The PDK used here is ASAP7 with modified .lib files: the timing, capacitance and power values were changed, while the .lef, .gds and wire RC files are unchanged. All results below are for the modified .lib, and differ from what the original PDK gives.

==> src/rtl/seq_logic_pkg.sv <==
// Shared definitions for the sequential bitwise logic unit.
//   state_e   : controller states (IDLE / BUSY / DONE), 2-bit encoding
//   op_e      : logic operation codes (AND / OR / XOR / NOR)
//   cnt_width : width of a counter that walks n slices (at least 1 bit)
package seq_logic_pkg;

  typedef enum logic [1:0] {
    S_IDLE = 2'b00,
    S_BUSY = 2'b01,
    S_DONE = 2'b10
  } state_e;

  typedef enum logic [1:0] {
    OP_AND = 2'b00,
    OP_OR  = 2'b01,
    OP_XOR = 2'b10,
    OP_NOR = 2'b11
  } op_e;

  // A single-slice build still needs a 1-bit counter so the port widths stay legal.
  function automatic int cnt_width(input int n);
    return (n > 1) ? $clog2(n) : 1;
  endfunction

endpackage

==> src/rtl/slice_logic_op.sv <==
// Combinational logic operation on one slice of the operands.
// Ports:
//   op  : operation select (AND / OR / XOR / NOR)
//   a   : operand A slice, SLICE_W bits
//   b   : operand B slice, SLICE_W bits
//   y   : f(op, a, b), SLICE_W bits
module slice_logic_op
  import seq_logic_pkg::*;
#(
  parameter int SLICE_W = 8
) (
  input  op_e                op,
  input  logic [SLICE_W-1:0] a,
  input  logic [SLICE_W-1:0] b,
  output logic [SLICE_W-1:0] y
);

  always_comb begin
    y = '0;
    case (op)
      OP_AND:  y = a & b;
      OP_OR:   y = a | b;
      OP_XOR:  y = a ^ b;
      OP_NOR:  y = ~(a | b);
      default: y = '0;
    endcase
  end

endmodule

==> src/rtl/seq_bitwise_logic_unit.sv <==
// Multi-cycle bitwise logic engine: applies AND / OR / XOR / NOR to two
// WIDTH-bit operands, SLICE_W bits per clock, with valid/ready handshakes on
// both sides. WIDTH must be a multiple of SLICE_W.
// Optional feature macro: SEQ_LOGIC_PARITY_EN adds a 'parity' output holding
// the XOR-reduction of the result, valid together with out_valid.
// Ports:
//   clk, reset          : clock, asynchronous active-high reset
//   in_valid / in_ready : operation handshake (op, input_a, input_b)
//   op                  : 00 AND, 01 OR, 10 XOR, 11 NOR
//   input_a, input_b    : operands, WIDTH bits
//   out_valid/out_ready : result handshake
//   result              : WIDTH-bit result, held until the next accept
//   zero                : result == 0, only asserted while out_valid
//   parity              : (SEQ_LOGIC_PARITY_EN only) ^result
module seq_bitwise_logic_unit
  import seq_logic_pkg::*;
#(
  parameter int WIDTH   = 32,
  parameter int SLICE_W = 8
) (
  input  logic             clk,
  input  logic             reset,
  input  logic             in_valid,
  output logic             in_ready,
  input  logic [1:0]       op,
  input  logic [WIDTH-1:0] input_a,
  input  logic [WIDTH-1:0] input_b,
  output logic             out_valid,
  input  logic             out_ready,
  output logic [WIDTH-1:0] result,
  output logic             zero
`ifdef SEQ_LOGIC_PARITY_EN
  ,
  output logic             parity
`endif
);

  localparam int NSLICE = WIDTH / SLICE_W;
  localparam int CNT_W  = cnt_width(NSLICE);
  localparam logic [CNT_W-1:0] LAST = CNT_W'(NSLICE - 1);

  state_e                          state;
  state_e                          state_next;
  logic [CNT_W-1:0]                cnt;
  logic [NSLICE-1:0][SLICE_W-1:0]  a_reg;
  logic [NSLICE-1:0][SLICE_W-1:0]  b_reg;
  logic [NSLICE-1:0][SLICE_W-1:0]  res_reg;
  logic [NSLICE-1:0][SLICE_W-1:0]  res_next;
  op_e                             op_reg;
  logic                            zero_reg;
  logic                            parity_reg;
  logic [SLICE_W-1:0]              a_slice;
  logic [SLICE_W-1:0]              b_slice;
  logic [SLICE_W-1:0]              slice_res;
  logic                            accept;
  logic                            release_out;
  logic                            last_slice;

  assign accept      = in_valid && in_ready;
  assign release_out = out_valid && out_ready;
  assign last_slice  = (cnt == LAST);

  // State register.
  always_ff @(posedge clk or posedge reset) begin
    if (reset) begin
      state <= S_IDLE;
    end else begin
      state <= state_next;
    end
  end

  // Next state and handshake outputs. in_ready is masked by reset so that it
  // only rises once reset has been released.
  always_comb begin
    state_next = state;
    in_ready   = 1'b0;
    out_valid  = 1'b0;
    case (state)
      S_IDLE: begin
        in_ready = !reset;
        if (in_valid && !reset) state_next = S_BUSY;
      end
      S_BUSY: begin
        if (last_slice) state_next = S_DONE;
      end
      S_DONE: begin
        out_valid = 1'b1;
        if (out_ready) state_next = S_IDLE;
      end
      default: state_next = S_IDLE;
    endcase
  end

  // Select the current operand slices with constant indices so that
  // non-power-of-two slice counts never index past the arrays.
  always_comb begin
    a_slice = '0;
    b_slice = '0;
    for (int i = 0; i < NSLICE; i++) begin
      if (cnt == CNT_W'(i)) begin
        a_slice = a_reg[i];
        b_slice = b_reg[i];
      end
    end
  end

  slice_logic_op #(
    .SLICE_W(SLICE_W)
  ) u_slice_op (
    .op(op_reg),
    .a (a_slice),
    .b (b_slice),
    .y (slice_res)
  );

  // Result as it will look after this cycle's slice write; zero is taken from
  // this so it reflects the complete result on the edge that enters DONE.
  always_comb begin
    res_next = res_reg;
    for (int i = 0; i < NSLICE; i++) begin
      if (cnt == CNT_W'(i)) res_next[i] = slice_res;
    end
  end

  // Datapath registers. The counter parks on the last slice rather than
  // wrapping; the next accept reloads it.
  always_ff @(posedge clk or posedge reset) begin
    if (reset) begin
      cnt        <= '0;
      a_reg      <= '0;
      b_reg      <= '0;
      op_reg     <= OP_AND;
      res_reg    <= '0;
      zero_reg   <= 1'b0;
      parity_reg <= 1'b0;
    end else if (accept) begin
      cnt        <= '0;
      a_reg      <= input_a;
      b_reg      <= input_b;
      op_reg     <= op_e'(op);
      res_reg    <= '0;
      zero_reg   <= 1'b0;
      parity_reg <= 1'b0;
    end else if (state == S_BUSY) begin
      res_reg    <= res_next;
      parity_reg <= parity_reg ^ (^slice_res);
      if (last_slice) begin
        zero_reg <= ~|res_next;
      end else begin
        cnt <= cnt + 1'b1;
      end
    end else if (release_out) begin
      zero_reg <= 1'b0;
    end
  end

  assign result = res_reg;
  assign zero   = zero_reg;

`ifdef SEQ_LOGIC_PARITY_EN
  assign parity = parity_reg;
`else
  logic unused_parity;
  assign unused_parity = parity_reg;
`endif

endmodule

==> config.mk <==
export PLATFORM = asap7
export DESIGN_NAME = seq_bitwise_logic_unit
export DESIGN_NICKNAME = d
export VERILOG_FILES = /design/src/rtl/seq_logic_pkg.sv /design/src/rtl/slice_logic_op.sv /design/src/rtl/seq_bitwise_logic_unit.sv
export SDC_FILE = /design/constraint.sdc
export NUM_CORES = 1
export LEC_CHECK = 0
export BUFFER_PORTS_ARGS = -buffer_cell BUFx3_ASAP7_75t_R
export CAP_MARGIN = 20
export CORE_ASPECT_RATIO = 1.1
export CORE_MARGIN = 1.2
export CORE_UTILIZATION = 24
export CORNER = WC
export CTS_CLUSTER_SIZE = 10
export DETAILED_ROUTE_END_ITERATION = 8
export PLACE_DENSITY_LB_ADDON = 0.08
export SLEW_MARGIN = 10
export SYNTH_ARGS = -nofsm -noshare
export SYNTH_HDL_FRONTEND = slang
export SYNTH_HIERARCHICAL = 1
export SYNTH_MINIMUM_KEEP_SIZE = 0
export SYNTH_SLANG_ARGS = --single-unit
export WC_NLDM_LIB_FILES = /design/modified/asap7sc7p5t_AO_RVT_SS_nldm_211120.lib /design/modified/asap7sc7p5t_INVBUF_RVT_SS_nldm_220122.lib /design/modified/asap7sc7p5t_OA_RVT_SS_nldm_211120.lib /design/modified/asap7sc7p5t_SIMPLE_RVT_SS_nldm_211120.lib /design/modified/asap7sc7p5t_SEQ_RVT_SS_nldm_220123.lib
==> constraint.sdc <==
# times in ps, capacitances in fF
create_clock -name clk -period 1586 [get_ports clk]
set_input_delay 158.6 -clock clk [delete_from_list [all_inputs] [get_ports clk]]
set_output_delay 158.6 -clock clk [all_outputs]
set_load 2 [all_outputs]
==> asap7_excerpts/config.mk <==
# Excerpt of asap7/config.mk
# The design's config.mk overrides what is set with ?=.
export DONT_USE_CELLS          = *x1p*_ASAP7* *xp*_ASAP7*
export DONT_USE_CELLS          += SDF* ICG*
export IO_PLACER_H             ?= M4
export IO_PLACER_V             ?= M5
export PLACE_DENSITY ?= 0.60
export MIN_ROUTING_LAYER       ?= M2
export MIN_CLK_ROUTING_LAYER   ?= M4
export MAX_ROUTING_LAYER       ?= M7
==> asap7_excerpts/tech.lef <==
# Excerpt of asap7/lef/asap7_tech_1x_201209.lef
LAYER M2
  TYPE ROUTING ;
  DIRECTION HORIZONTAL ;
  WIDTH 0.018 ;
  PITCH 0.045 0.036 ;
END M2
LAYER M3
  TYPE ROUTING ;
  DIRECTION VERTICAL ;
  PITCH 0.036 ;
  WIDTH 0.018 ;
END M3
LAYER M4
  TYPE ROUTING ;
  DIRECTION HORIZONTAL ;
  PITCH 0.048 ;
  WIDTH 0.024 ;
END M4
LAYER M5
  TYPE ROUTING ;
  DIRECTION VERTICAL ;
  PITCH 0.048 ;
  WIDTH 0.024 ;
END M5
LAYER M6
  TYPE ROUTING ;
  DIRECTION HORIZONTAL ;
  PITCH 0.064 ;
  WIDTH 0.032 ;
END M6
LAYER M7
  TYPE ROUTING ;
  DIRECTION VERTICAL ;
  PITCH 0.064 ;
  WIDTH 0.032 ;
  TYPE ROUTING ;
  DIRECTION VERTICAL ;
END M7
# Excerpt of asap7/lef/asap7sc7p5t_28_R_1x_220121a.lef
SITE asap7sc7p5t
  CLASS CORE ;
  SIZE 0.054 BY 0.270 ;
END asap7sc7p5t
==> asap7_excerpts/setRC.tcl <==
# Excerpt of asap7/setRC.tcl
# Resistance in kohm and capacitance in fF, per um of wire. Final timing uses extracted values instead.
set_layer_rc -layer M2 -resistance 4.62311E-02 -capacitance 1.84542E-01
set_layer_rc -layer M3 -resistance 3.63251E-02 -capacitance 1.53955E-01
set_layer_rc -layer M4 -resistance 2.03083E-02 -capacitance 1.89434E-01
set_layer_rc -layer M5 -resistance 1.93005E-02 -capacitance 1.71593E-01
set_layer_rc -layer M6 -resistance 1.18619E-02 -capacitance 1.76146E-01
set_layer_rc -layer M7 -resistance 1.25311E-02 -capacitance 1.47030E-01
set_wire_rc -signal -resistance 3.23151E-02 -capacitance 1.73323E-01
set_wire_rc -clock -resistance 5.13971E-02 -capacitance 1.44549E-01
==> asap7_excerpts/modified/cells.lib <==
/* modified .lib (not the original values) */
/* An excerpt, not the whole library; the values are the modified ones that the flow read. It holds,
   for a selection of cell families, the type with the most instances after synthesis. Some cells of
   the worst setup path after layout are included. Delay tables are given for some arcs of that
   path, cut to the rows and columns near its slews and loads. Of an arc's conditions, only those
   that set its delay on the path are kept. The other tables are samples, cut to their first index
   points. Units and nominal conditions, the same in each file, are given once. Other cells,
   attributes and tables are omitted. */
/* /design/modified/asap7sc7p5t_AO_RVT_SS_nldm_211120.lib (modified) */
library (asap7sc7p5t_AO_RVT_SS_nldm_211120) {
  delay_model : table_lookup;
  capacitive_load_unit (1,ff);
  leakage_power_unit : "1pW";
  time_unit : "1ps";
  voltage_unit : "1V";
  nom_voltage : 0.63;
  lu_table_template (delay_template_7x7_x1) {
    variable_1 : input_net_transition;
    variable_2 : total_output_net_capacitance;
  }
  cell (AO21x1_ASAP7_75t_R) {
    area : 0.08748;
    pin (Y) {
      direction : output;
      function : "(A1 * A2) + (B)";
      timing () {
        related_pin : "A2";
        timing_sense : positive_unate;
        timing_type : combinational;
        cell_fall (delay_template_7x7_x1) {
          index_1 ("20, 40");
          index_2 ("0.72, 1.44");
          values ( \
            "43.4929, 49.5775", \
            "51.1414, 57.1454" \
          );
        }
      }
    }
    pin (A1) {
      direction : input;
      capacitance : 0.663713;
    }
    pin (A2) {
      direction : input;
      capacitance : 0.681445;
    }
    pin (B) {
      direction : input;
      capacitance : 0.682592;
    }
  }
  cell (AO32x1_ASAP7_75t_R) {
    area : 0.11664;
    leakage_power () {
      value : 3477.77;
    }
    pin (Y) {
      direction : output;
      function : "(A1 * A2 * A3) + (B1 * B2)";
    }
    pin (A1) {
      direction : input;
      capacitance : 0.602402;
    }
    pin (A2) {
      direction : input;
      capacitance : 0.493882;
    }
    pin (A3) {
      direction : input;
      capacitance : 0.556189;
    }
    pin (B1) {
      direction : input;
      capacitance : 0.535856;
    }
    pin (B2) {
      direction : input;
      capacitance : 0.481291;
    }
  }
}
/* /design/modified/asap7sc7p5t_INVBUF_RVT_SS_nldm_220122.lib (modified) */
library (asap7sc7p5t_INVBUF_RVT_SS_nldm_211120) {
  lu_table_template (delay_template_7x7_x1) {
    variable_1 : input_net_transition;
    variable_2 : total_output_net_capacitance;
  }
  cell (BUFx2_ASAP7_75t_R) {
    area : 0.0729;
    leakage_power () {
      value : 4130.12;
    }
    pin (Y) {
      direction : output;
      function : "A";
    }
    pin (A) {
      direction : input;
      capacitance : 0.5065;
    }
  }
  cell (BUFx6f_ASAP7_75t_R) {
    area : 0.1458;
    pin (Y) {
      direction : output;
      function : "A";
      timing () {
        related_pin : "A";
        timing_sense : positive_unate;
        timing_type : combinational;
        cell_rise (delay_template_7x7_x1) {
          index_1 ("10, 20, 40, 80");
          index_2 ("46.08, 92.16, 184.32");
          values ( \
            "84.0658, 143.137, 261.132", \
            "88.3038, 147.43, 265.437", \
            "96.19, 155.308, 273.31", \
            "107.704, 166.75, 284.761" \
          );
        }
      }
    }
    pin (A) {
      direction : input;
      capacitance : 1.11924;
    }
  }
  cell (INVx1_ASAP7_75t_R) {
    area : 0.04374;
    leakage_power () {
      value : 1173.88;
    }
    pin (Y) {
      direction : output;
      function : "!A";
      timing () {
        related_pin : "A";
        timing_sense : negative_unate;
        timing_type : combinational;
        cell_rise (delay_template_7x7_x1) {
          index_1 ("20, 40, 80, 160");
          index_2 ("0.72, 1.44, 2.88, 5.76");
          values ( \
            "17.7957, 23.4337, 34.2993, 55.813", \
            "23.5962, 31.3867, 43.1798, 64.7558", \
            "31.274, 42.1218, 58.4111, 82.53", \
            "40.9619, 55.9974, 78.7581, 112.578" \
          );
        }
      }
    }
    pin (A) {
      direction : input;
      capacitance : 0.532465;
    }
  }
}
/* /design/modified/asap7sc7p5t_OA_RVT_SS_nldm_211120.lib (modified) */
library (asap7sc7p5t_OA_RVT_SS_nldm_211120) {
  lu_table_template (delay_template_7x7_x1) {
    variable_1 : input_net_transition;
    variable_2 : total_output_net_capacitance;
  }
  power_lut_template (power_template_7x7_x1) {
    variable_1 : input_transition_time;
    variable_2 : total_output_net_capacitance;
  }
  cell (OA21x2_ASAP7_75t_R) {
    area : 0.10206;
    leakage_power () {
      value : 7112.69;
    }
    pin (Y) {
      direction : output;
      function : "(A1 * B) + (A2 * B)";
      internal_power () {
        related_pin : "B";
        when : "(!A1 * A2)";
        rise_power (power_template_7x7_x1) {
          index_1 ("5, 10");
          index_2 ("1.44, 2.88, 5.76");
          values ( \
            "0.150043, 0.156634, 0.162775", \
            "0.147944, 0.154303, 0.160549" \
          );
        }
      }
    }
    pin (A1) {
      direction : input;
      capacitance : 0.656646;
    }
    pin (A2) {
      direction : input;
      capacitance : 0.694943;
    }
    pin (B) {
      direction : input;
      capacitance : 0.680458;
    }
  }
  cell (OA22x2_ASAP7_75t_R) {
    area : 0.1458;
    pin (Y) {
      direction : output;
      function : "(A1 * B1) + (A1 * B2) + (A2 * B1) + (A2 * B2)";
      timing () {
        related_pin : "A2";
        timing_sense : positive_unate;
        timing_type : combinational;
        when : "(!A1 * B1 * !B2)";
        cell_fall (delay_template_7x7_x1) {
          index_1 ("10, 20, 40, 80");
          index_2 ("2.88, 5.76, 11.52");
          values ( \
            "50.3137, 60.459, 77.8555", \
            "53.4004, 63.5385, 80.9478", \
            "60.4497, 70.6058, 88.0162", \
            "72.8059, 83.1861, 100.721" \
          );
        }
      }
    }
    pin (A1) {
      direction : input;
      capacitance : 0.647052;
    }
    pin (A2) {
      direction : input;
      capacitance : 0.695884;
    }
    pin (B1) {
      direction : input;
      capacitance : 0.58976;
    }
    pin (B2) {
      direction : input;
      capacitance : 0.657075;
    }
  }
}
/* /design/modified/asap7sc7p5t_SIMPLE_RVT_SS_nldm_211120.lib (modified) */
library (asap7sc7p5t_SIMPLE_RVT_SS_nldm_211120) {
  lu_table_template (delay_template_7x7_x1) {
    variable_1 : input_net_transition;
    variable_2 : total_output_net_capacitance;
  }
  power_lut_template (power_template_7x7_x1) {
    variable_1 : input_transition_time;
    variable_2 : total_output_net_capacitance;
  }
  cell (AND2x2_ASAP7_75t_R) {
    area : 0.08748;
    leakage_power () {
      value : 4720.18;
    }
    pin (Y) {
      direction : output;
      function : "(A * B)";
    }
    pin (A) {
      direction : input;
      capacitance : 0.50567;
    }
    pin (B) {
      direction : input;
      capacitance : 0.554138;
    }
  }
  cell (AND5x1_ASAP7_75t_R) {
    area : 0.11664;
    pin (Y) {
      direction : output;
      function : "(A * B * C * D * E)";
      timing () {
        related_pin : "B";
        timing_sense : positive_unate;
        timing_type : combinational;
        cell_rise (delay_template_7x7_x1) {
          index_1 ("10, 20, 40, 80");
          index_2 ("5.76, 11.52, 23.04");
          values ( \
            "127.89, 182.649, 289.832", \
            "131.102, 185.926, 293.123", \
            "137.844, 192.615, 299.802", \
            "150.71, 205.508, 312.733" \
          );
        }
      }
    }
    pin (A) {
      direction : input;
      capacitance : 0.543557;
    }
    pin (B) {
      direction : input;
      capacitance : 0.489387;
    }
    pin (C) {
      direction : input;
      capacitance : 0.487891;
    }
    pin (D) {
      direction : input;
      capacitance : 0.487566;
    }
    pin (E) {
      direction : input;
      capacitance : 0.530528;
    }
  }
  cell (MAJx2_ASAP7_75t_R) {
    area : 0.13122;
    leakage_power () {
      value : 4251.23;
    }
    pin (Y) {
      direction : output;
      function : "(A * B) + (A * C) + (B * C)";
      timing () {
        related_pin : "A";
        timing_sense : positive_unate;
        timing_type : combinational;
        cell_rise (delay_template_7x7_x1) {
          index_1 ("5, 10");
          index_2 ("1.44, 2.88");
          values ( \
            "38.3691, 45.4954", \
            "40.2148, 47.3213" \
          );
        }
      }
    }
    pin (A) {
      direction : input;
      capacitance : 0.617027;
    }
    pin (B) {
      direction : input;
      capacitance : 1.16132;
    }
    pin (C) {
      direction : input;
      capacitance : 0.979709;
    }
  }
  cell (NAND2x1_ASAP7_75t_R) {
    area : 0.08748;
    leakage_power () {
      value : 2396.76;
    }
    pin (Y) {
      direction : output;
      function : "(!A) + (!B)";
      timing () {
        related_pin : "A";
        timing_sense : negative_unate;
        timing_type : combinational;
        cell_rise (delay_template_7x7_x1) {
          index_1 ("5, 10");
          index_2 ("0.72, 1.44");
          values ( \
            "14.9452, 19.6842", \
            "16.5869, 21.3665" \
          );
        }
      }
      internal_power () {
        related_pin : "B";
        rise_power (power_template_7x7_x1) {
          index_1 ("5, 10");
          index_2 ("0.72, 1.44, 2.88");
          values ( \
            "0.10219, 0.105387, 0.107712", \
            "0.0979935, 0.101996, 0.104768" \
          );
        }
      }
    }
    pin (A) {
      direction : input;
      capacitance : 1.14687;
    }
    pin (B) {
      direction : input;
      capacitance : 1.14631;
    }
  }
  cell (NOR2x1_ASAP7_75t_R) {
    area : 0.08748;
    leakage_power () {
      value : 3178.45;
    }
    pin (Y) {
      direction : output;
      function : "(!A * !B)";
      timing () {
        related_pin : "A";
        timing_sense : negative_unate;
        timing_type : combinational;
        cell_fall (delay_template_7x7_x1) {
          index_1 ("40, 80, 160");
          index_2 ("0.72, 1.44");
          values ( \
            "28.627, 34.2973", \
            "39.4246, 47.0456", \
            "54.8353, 65.3505" \
          );
        }
      }
    }
    pin (A) {
      direction : input;
      capacitance : 0.855587;
    }
    pin (B) {
      direction : input;
      capacitance : 0.869645;
    }
  }
  cell (OR2x2_ASAP7_75t_R) {
    area : 0.08748;
    leakage_power () {
      value : 3168.51;
    }
    pin (Y) {
      direction : output;
      function : "(A) + (B)";
      timing () {
        related_pin : "A";
        timing_sense : positive_unate;
        timing_type : combinational;
        cell_rise (delay_template_7x7_x1) {
          index_1 ("5, 10");
          index_2 ("1.44, 2.88, 5.76");
          values ( \
            "39.492, 47.525, 62.0642", \
            "42.3428, 50.3683, 64.9531" \
          );
        }
      }
    }
    pin (A) {
      direction : input;
      capacitance : 0.605484;
    }
    pin (B) {
      direction : input;
      capacitance : 0.623131;
    }
  }
  cell (TIEHIx1_ASAP7_75t_R) {
    area : 0.04374;
    leakage_power () {
      value : 1.83949;
    }
    pin (H) {
      direction : output;
      function : "1";
    }
  }
  cell (XNOR2x2_ASAP7_75t_R) {
    area : 0.16038;
    leakage_power () {
      value : 7773.51;
    }
    pin (Y) {
      direction : output;
      function : "(A * B) + (!A * !B)";
      timing () {
        related_pin : "A";
        timing_sense : positive_unate;
        timing_type : combinational;
        when : "B";
        cell_rise (delay_template_7x7_x1) {
          index_1 ("5, 10");
          index_2 ("1.44, 2.88, 5.76");
          values ( \
            "32.2259, 38.1732, 48.4491", \
            "33.5633, 39.5127, 49.7896" \
          );
        }
      }
    }
    pin (A) {
      direction : input;
      capacitance : 1.1548;
    }
    pin (B) {
      direction : input;
      capacitance : 1.09925;
    }
  }
}
/* /design/modified/asap7sc7p5t_SEQ_RVT_SS_nldm_220123.lib (modified) */
library (asap7sc7p5t_SEQ_RVT_SS_nldm_220123) {
  lu_table_template (delay_template_7x7) {
    variable_1 : input_net_transition;
    variable_2 : total_output_net_capacitance;
  }
  power_lut_template (passive_power_template_7x1) {
    variable_1 : input_transition_time;
  }
  cell (DFFASRHQNx1_ASAP7_75t_R) {
    area : 0.37908;
    leakage_power () {
      value : 6647.29;
    }
    pin (QN) {
      direction : output;
      function : "IQN";
      timing () {
        related_pin : "CLK";
        timing_sense : non_unate;
        timing_type : rising_edge;
        cell_rise (delay_template_7x7) {
          index_1 ("40, 80");
          index_2 ("0.72, 1.44, 2.88");
          values ( \
            "86.1556, 94.1257, 107.334", \
            "96.8367, 104.807, 118.017" \
          );
        }
      }
    }
    pin (CLK) {
      direction : input;
      capacitance : 0.412283;
      internal_power () {
        when : "(!D * !RESETN * !SETN * !QN)";
        rise_power (passive_power_template_7x1) {
          index_1 ("5, 10");
          values ( \
            "0.144342, 0.143273" \
          );
        }
      }
    }
    pin (D) {
      direction : input;
      capacitance : 0.50142;
    }
    pin (RESETN) {
      direction : input;
      capacitance : 0.668824;
    }
    pin (SETN) {
      direction : input;
      capacitance : 0.975089;
    }
    ff (IQN,IQNN) {
      clear : "!SETN";
      clocked_on : "CLK";
      next_state : "!D";
      preset : "!RESETN";
    }
  }
}
The following results are with the modified .lib, not the original.
# Word-level counts from Yosys, hierarchy flattened
# Index checks and enable logic that the tools add are counted.
[classes]
addsub = 1
multipliers = 0
div = 0
order_cmp = 0
eq_ne = 13
shifts = 0
muxes = 28
bitwise_logic = 4
reduce_logical = 14
[ops]
columns = ["op", "count"]
rows = [
  ["two-way mux 8 bit", 12],
  ["two-way mux 32 bit", 2],
  ["case mux 8 bit (4 select lines)", 1],
  ["OR reduction 32 bit", 1],
  ["two-way mux 2 bit", 6],
  ["equality test 2 bit (second input constant)", 5],
  ["AND 8 bit", 1],
  ["inequality test 2 bit (second input constant)", 4],
  ["NOT 8 bit", 1],
  ["OR 8 bit", 1],
  ["bitwise XOR 8 bit", 1],
  ["equality test 2 x 1 -> 1 bit (second input constant)", 3],
  ["zero test 2 bit", 3],
  ["two-way mux 1 bit", 6],
  ["case mux 2 bit (3 select lines)", 1],
  ["AND reduction 2 bit", 2],
  ["logical AND 1 bit", 3],
  ["inequality test 3 bit (second input constant)", 1],
  ["AND reduction 3 bit", 1],
  ["nonzero test 3 bit", 1],
  ["adder 2 x 1 -> 2 bit (second input constant)", 1],
  ["zero test 1 bit", 2],
  ["nonzero test 2 bit", 1],
]
[totals]
reg_bits = 103
latch_bits = 0
ram_bits = 0
romBits = 0
inputBits = 70
out_inout_bits = 35
wordCells = 76
memories = 0

# Longest topological paths before layout
[depth]
ltp_word = 14
mapped_depth = 17
depth_no_buf = 12

# Cells and area by module
# The synthesis kept the hierarchy.
[modules_own_cells]
columns = ["module", "n_inst", "cells_each", "area_each_um2", "seq_area_each_um2"]
rows = [
  ["seq_bitwise_logic_unit", 1, 536, 77.755, 39.045],
  ["slice_logic_op", 1, 52, 6.109, 0.000],
]

# Least setup slack after synthesis
# No wires, ideal clock.
[synth_timing]
path_type = "reg-to-reg"
from = "register cnt[0]"
to = "register zero_reg (netlist: zero)"
arrival_ps = 1012.6
required_time_ps = 1551.5
path_slack_ps = 539.0
stages_incl_launch_ff = 18
synth_period_minus_slack_ps = 1047.0
path_cell_list = "DFFASRHQNx1 BUFx6f BUFx3 BUFx3 BUFx2 BUFx3 NAND2x1 OA211x2 AO21x1 XNOR2x2 NOR2x1 OA22x2 INVx1 AND5x1 OA222x2 AND4x1 AND5x1 AO21x2"
[synth_between]
elab_chain_len = 14
[synth_lines]
columns = ["item", "line", "source"]
rows = [
  ["start, declared", "seq_bitwise_logic_unit.sv:44", "logic [CNT_W-1:0] cnt;"],
  ["start signal, assigned", "seq_bitwise_logic_unit.sv:150", "cnt <= cnt + 1'b1;"],
  ["zero test 2 bit", "seq_bitwise_logic_unit.sv:100", "if (cnt == CNT_W'(i)) begin"],
  ["two-way mux 8 bit (3 in series)", "seq_bitwise_logic_unit.sv:100", ""],
  ["two-way mux 8 bit (*)", "seq_bitwise_logic_unit.sv:100", ""],
  ["named net a_slice[0]", "seq_bitwise_logic_unit.sv:52", "logic [SLICE_W-1:0] a_slice;"],
  ["OR 8 bit", "slice_logic_op.sv:22, slice_logic_op.sv:24", ""],
  ["NOT 8 bit", "slice_logic_op.sv:24", "OP_NOR: y = ~(a | b);"],
  ["case mux 8 bit (4 select lines) (*)", "slice_logic_op.sv:20", "case (op)"],
  ["named net slice_res[0]", "seq_bitwise_logic_unit.sv:54", "logic [SLICE_W-1:0] slice_res;"],
  ["two-way mux 8 bit", "seq_bitwise_logic_unit.sv:121", "if (cnt == CNT_W'(i)) res_next[i] = slice_res;"],
  ["OR reduction 32 bit (*)", "seq_bitwise_logic_unit.sv:148", "zero_reg <= ~|res_next;"],
  ["zero test 1 bit (*)", "seq_bitwise_logic_unit.sv:148", ""],
  ["two-way mux 1 bit (*)", "seq_bitwise_logic_unit.sv:147", "if (last_slice) begin"],
  ["two-way mux 1 bit (*)", "seq_bitwise_logic_unit.sv:144", "end else if (state == S_BUSY) begin"],
  ["two-way mux 1 bit (*)", "seq_bitwise_logic_unit.sv:136", "end else if (accept) begin"],
  ["end signal, assigned", "seq_bitwise_logic_unit.sv:148", ""],
  ["end, declared", "seq_bitwise_logic_unit.sv:50", "logic zero_reg;"],
]
# The timed path passes the listed nets; every way through them passes the cells marked *. The select of a mux whose other input is x is not followed.
# A chain may end at the register's enable or synchronous reset.

# Worst setup path in the final report
# Same ends and word-level chain as after synthesis.

# Cells and area after synthesis, for the excerpt's cell types
[synth_cells_by_type]
columns = ["lib_cell", "count", "total_area_um2"]
rows = [
  ["DFFASRHQNx1", 103, 39.045],
  ["OA21x2", 73, 7.450],
  ["NAND2x1", 70, 6.124],
  ["INVx1", 65, 2.843],
  ["AO32x1", 40, 4.666],
  ["AO21x1", 35, 3.062],
  ["OR2x2", 35, 3.062],
  ["BUFx2", 31, 2.260],
  ["NOR2x1", 19, 1.662],
  ["AND2x2", 11, 0.962],
  ["XNOR2x2", 8, 1.283],
  ["OA22x2", 8, 1.166],
  ["MAJx2", 8, 1.050],
  ["BUFx6f", 5, 0.729],
  ["AND5x1", 2, 0.233],
  ["TIEHIx1", 1, 0.044],
  ["other types (18)", 74, 8.223],
  ["all cells", 588, 83.864],
]

# Worst setup path after layout, arc by arc
# Loads are pin plus wire capacitance. Wire resistance can move a delay away from a plain table lookup.
[layout_launch]
path_type = "reg-to-reg"
launch_clk_at_ps = 122.4
[layout_path_arcs]
columns = ["lib_cell", "pins", "edge_in_out", "wire_delay_in_ps", "input_transition_ps", "fanout", "load_fF", "cell_delay_ps", "out_arrival_ps"]
rows = [
  ["DFFASRHQNx1", "CLK -> QN", "rise -> rise", 0.0, 55.3, 1, 1.13, 94.8, 217.2],
  ["BUFx6f", "A -> Y", "rise -> rise", 0.0, 35.4, 70, 65.73, 103.3, 320.5],
  ["INVx2", "A -> Y", "rise -> fall", 11.6, 218.7, 9, 7.40, 87.7, 419.8],
  ["BUFx2", "A -> Y", "fall -> fall", 1.2, 104.7, 16, 20.99, 122.5, 543.5],
  ["OAI21x1", "A2 -> Y", "fall -> rise", 5.5, 146.7, 1, 0.75, 39.7, 588.7],
  ["AO21x1", "A2 -> Y", "rise -> rise", 0.1, 51.5, 3, 3.69, 75.8, 664.5],
  ["NOR2x1", "A -> Y", "rise -> fall", 0.5, 84.2, 1, 0.78, 40.8, 705.8],
  ["AO21x1", "A2 -> Y", "fall -> fall", 0.1, 38.1, 1, 0.80, 51.0, 756.9],
  ["OA22x2", "A2 -> Y", "fall -> fall", 0.1, 25.9, 6, 5.69, 64.5, 821.5],
  ["INVx1", "A -> Y", "fall -> rise", 1.4, 49.4, 3, 1.71, 36.3, 859.2],
  ["AND5x1", "C -> Y", "rise -> rise", 0.1, 43.8, 1, 0.84, 94.6, 953.8],
  ["OA222x2", "C2 -> Y", "rise -> rise", 0.1, 41.3, 1, 0.70, 61.5, 1015.4],
  ["AND4x1", "B -> Y", "rise -> rise", 0.1, 21.8, 1, 0.63, 64.0, 1079.5],
  ["AND5x1", "B -> Y", "rise -> rise", 0.0, 30.9, 1, 0.75, 87.1, 1166.6],
  ["AO21x2", "A2 -> Y", "rise -> rise", 0.1, 37.5, 1, 0.62, 48.4, 1215.1],
]
[layout_capture]
arrival_ps = 1215.1
required_time_ps = 1683.6
path_slack_ps = 468.5

The following results are with the modified .lib, not the original.
==> flow_results.org <==
** Setup path
- STA puts the critical path data required time at about 1700 ps.
- In this run the worst path has a maximum fanout of 70.
- Kind of cell with the highest combined delay on the critical path :: buffers and inverters
- Largest stage delay on the critical path :: 122 ps
- Cell Chain, Critical Path :: BUFx6f -> INVx2 -> BUFx2 -> OAI21x1 -> AO21x1 -> NOR2x1 -> AO21x1 -> OA22x2 -> INVx1 -> AND5x1 -> OA222x2 -> AND4x1 -> AND5x1 -> AO21x2
- Crit-path slowest cell :: BUFx2_ASAP7_75t_R
- STA classifies the critical path endpoint as a flop.
- Sum of buffers and inverters on the critical path :: 4
- CP Launch Type :: flop
- Data on the critical path arrives at its endpoint at 1215 ps.
- Worst setup path category :: flop to flop

** Power and ir drop
- Power spread over the standard cell area amounts to 3550 nW/µm².
- Internal power consumption :: 179 µW
- Across the VDD grid, the largest voltage drop is about 0.8 mV.
- Summed over all nets, the switching power comes to 177 µW.
- The analysis attributes to cell leakage a power of 1.97 µW.
- In this run, flip-flops and latches consume 24.2% of the power.
- In this run, the combinational gates consume 66.9% of the power.
- The clock network accounts for around 9.0% of the total power.
- Of the total power, the share spent switching nets is 49.6%.

** Floorplanning
- Width of the die :: between 20 and 25 µm
- Top-level I/O count :: 105
- The die covers 445 µm².
- Initial Util :: between 20% and 30%
- In this run the core area contains 72 standard-cell rows.
- In this run the vertical extent of the chip is 22.0 µm.
- The region available for standard cell placement spans approximately 350 µm².

** Logic synthesis
- Mean instance size in the synthesized netlist :: 0.143 µm²
- After synthesis the cells add up to 83.9 µm².
- Adder and majority gate portion of the synthesized area :: 1.25%
- Ys flop type :: DFFASRHQNx1_ASAP7_75t_R
- Xor and xnor area share after synthesis :: under 10%
- Complex-gate fraction of the synthesized area :: 25.5%
- Part of the Yosys area used for sequential elements :: 46.6%
- Counting flops with an async set or reset pin after synthesis yields a share of 100%.
- Post-synthesis cell type count :: 34
- Simple-gate share of the synthesized area :: 17.4%
- Warning count from the yosys run :: 33
- Counting flops and latches in the post-synthesis netlist gives 103.
- Number of instances in the synthesized netlist :: 588
- By area, the combinational part of the netlist is dominated by compound AO/OA/AOI/OAI gates.

** Drt
- After detailed routing, the number of remaining DRC violations is 0.
- Post-Route WL :: 2.36 mm
- Initial drt markers :: 103
- Number of nets with antenna violations after detailed routing :: 0
- After detailed routing, the average wire length per cell comes to ~2.6 µm.
- Before antenna repair, the detailed router went through 3 iterations.
- Via density :: just under 7
- Summing over every cut layer, the via total after detailed routing is 6217.

** Finish
- For this run, the post-layout net count is 842.
- Cells with a size suffix above 1 make up 38.7% of the layout.
- The repair_antennas step left the layout with diodes totalling 0.
- The area growth from synthesis to layout is 20.2%.
- Leaving out fill and tap cells, the most frequent cell in the layout is BUFx3_ASAP7_75t_R.
- Highest-count cells in the layout ignoring fill and taps :: BUFx3_ASAP7_75t_R (104), DFFASRHQNx1_ASAP7_75t_R (103), TIEHIx1_ASAP7_75t_R (103)

** CTS
- CTS saw 103 sinks.
- Post-CTS repair changed the size of 0 cells.
- At the later pin of the worst-skew pair, clock insertion delay measures 124 ps.
- Number of buffers inserted by post-CTS setup repair :: 0
- Quantity of hold-fixing buffers added after cts :: 0
- Clock slew seen by the registers of the worst setup and hold paths :: 55 ps
- CTS placed an instance of BUFx4_ASAP7_75t_R at the clock tree root.
- Num CTS Buffers :: 9
- In this run the deepest clock path goes through 2 buffers.
- The H-tree generated during clock tree synthesis spans 3 levels.
- TritonCTS built the clock tree.

** GRT
- Total global routing overflow :: 0
- Wire length of the first global-routing pass :: about 3.5 mm
- Maximum number of pins on one net before global-route repair :: between 70 and 80
- Overall fraction of global-route tracks in use :: 6.45%
- Via count of the first global-routing pass :: 5721

** Status
- The run finished with clean final reports.

** Timing
- The final critical path takes up 70.5% of the cycle.
- Post-route clock skew :: 10.5 ps
- For this run, the top clock speed supported by timing is 895 MHz.
- Setup violations remaining at the end of the flow were counted as 0.
- Summed over all failing endpoints, the final setup total negative slack is 0 ps.
- Setup repair after global routing left no endpoint under its margin.
- After layout, the minimum clock period comes to 1117 ps.
- Slew at the pin with the worst max-slew slack :: 261 ps
- Final slew viol count :: 0
- Measured against its own limit, the worst slew margin works out to 18.5%.
- The count of final hold-check violations is 0.
- Hold is met by 59.1 ps.

** Placement
- Final estimated routing congestion in global placement :: 0.540
- Detailed placement HPWL :: about 1.8 mm
- During placement, the flow inserted port buffers numbering roughly 100.

** Worst hold path
- Hold/Removal Path Class :: input port to async pin

** Run
- Across the run, the number of max-cap violations was 0.
==> metrics by stage <==
step                      util, %  area [µm²]  cells  power (µW)  worst slack, ps
final                        29.2         101    921         358              469
after floorplan                 -        88.3    690         291              539
after detailed placement     28.7        99.1    905         329              475
after CTS                    29.2         101    921         362              465
after global routing         29.2         101    921         377              421
after global placement       28.7        99.1    905         330              481
==> cell families (layout without fill, tap and decap cells) <==
| kind of cell | count (synthesis) | after routing |
|---|---|---|
| other cells | 1 | 103 |
| compound gates | 198 | 198 |
| simple gates | 161 | 161 |
| flops | 103 | 103 |
| fa+ha+maj | 8 | 8 |
| buf+inv | 109 | 196 |
| xor+xnor | 8 | 8 |
==> worst reg2reg max path: cells and delay by family (launching register included) <==
kind            cells  stage delay, ps
flops               1              95
buf+inv             4             364
compound gates      6             347
simple gates        4             287
==> final timing paths <==
check | start | endpoint | slack [ps] | depth (start not counted)
worst max-delay path | cnt[0] | zero | 469 | 14
worst min-delay path | reset | result[1] | 59 | 2
worst max register to register | cnt[0] | zero | 469 | 14
worst min register to register | a_reg[11] | a_reg[11] | 111 | 2
max in group asynchronous | reset | a_reg[30] | 1327 | 3
min in group clk | input_a[12] | a_reg[12] | 66 | 2
==> synth_stat cells, types with 10 or more instances <==
cell                     count  area share, %
OAI21x1_ASAP7_75t_R         17            2.4
INVx1_ASAP7_75t_R           65            3.4
OR2x2_ASAP7_75t_R           35            3.7
BUFx2_ASAP7_75t_R           31            2.7
AO32x1_ASAP7_75t_R          40            5.6
AND3x1_ASAP7_75t_R          10            1.0
NAND2x1_ASAP7_75t_R         70            7.3
OA21x2_ASAP7_75t_R          73            8.9
AO21x1_ASAP7_75t_R          35            3.7
AND2x2_ASAP7_75t_R          11            1.1
DFFASRHQNx1_ASAP7_75t_R    103             47
NOR2x1_ASAP7_75t_R          19            2.0
OA211x2_ASAP7_75t_R         19            2.6
==> layout make-up <==
type / instances / area (µm²)
multi-input cells: 375 / 38.3
tie cells: 103 / 4.51
inverters: 67 / 3.05
repair buffers: 113 / 10.0
flip-flops and latches: 103 / 39.0
well taps: 144 / 4.20
clock inverters: 4 / 0.321
clock buffers: 12 / 1.40
fillers: 1667 / 245
==> power by group through the flow <==
| stage | Combinational [µW] | Sequential (µW) | Clock (µW) |
|---|---|---|---|
| global route | 254 | 88.5 | 35.1 |
| detailed placement | 241 | 88.2 | 0 |
| global placement | 241 | 88.6 | 0 |
| finish | 239 | 86.5 | 32.1 |
| floorplan | 207 | 83.6 | 0 |
| CTS | 242 | 87.0 | 33.2 |
==> metal layers <==
metal	share of wire [%]	global-route usage, %	wire length [µm]	vias to the layer above
M1	-	-	-	2281
M2	41	14.6	970	3580
M3	49	13.1	1170	294
M4	6.7	1.97	158	62
M5	2.7	1.67	64	0
M6	0	0	0	0
M7	0	0	0	-
Power figures use the tool's default switching activity.
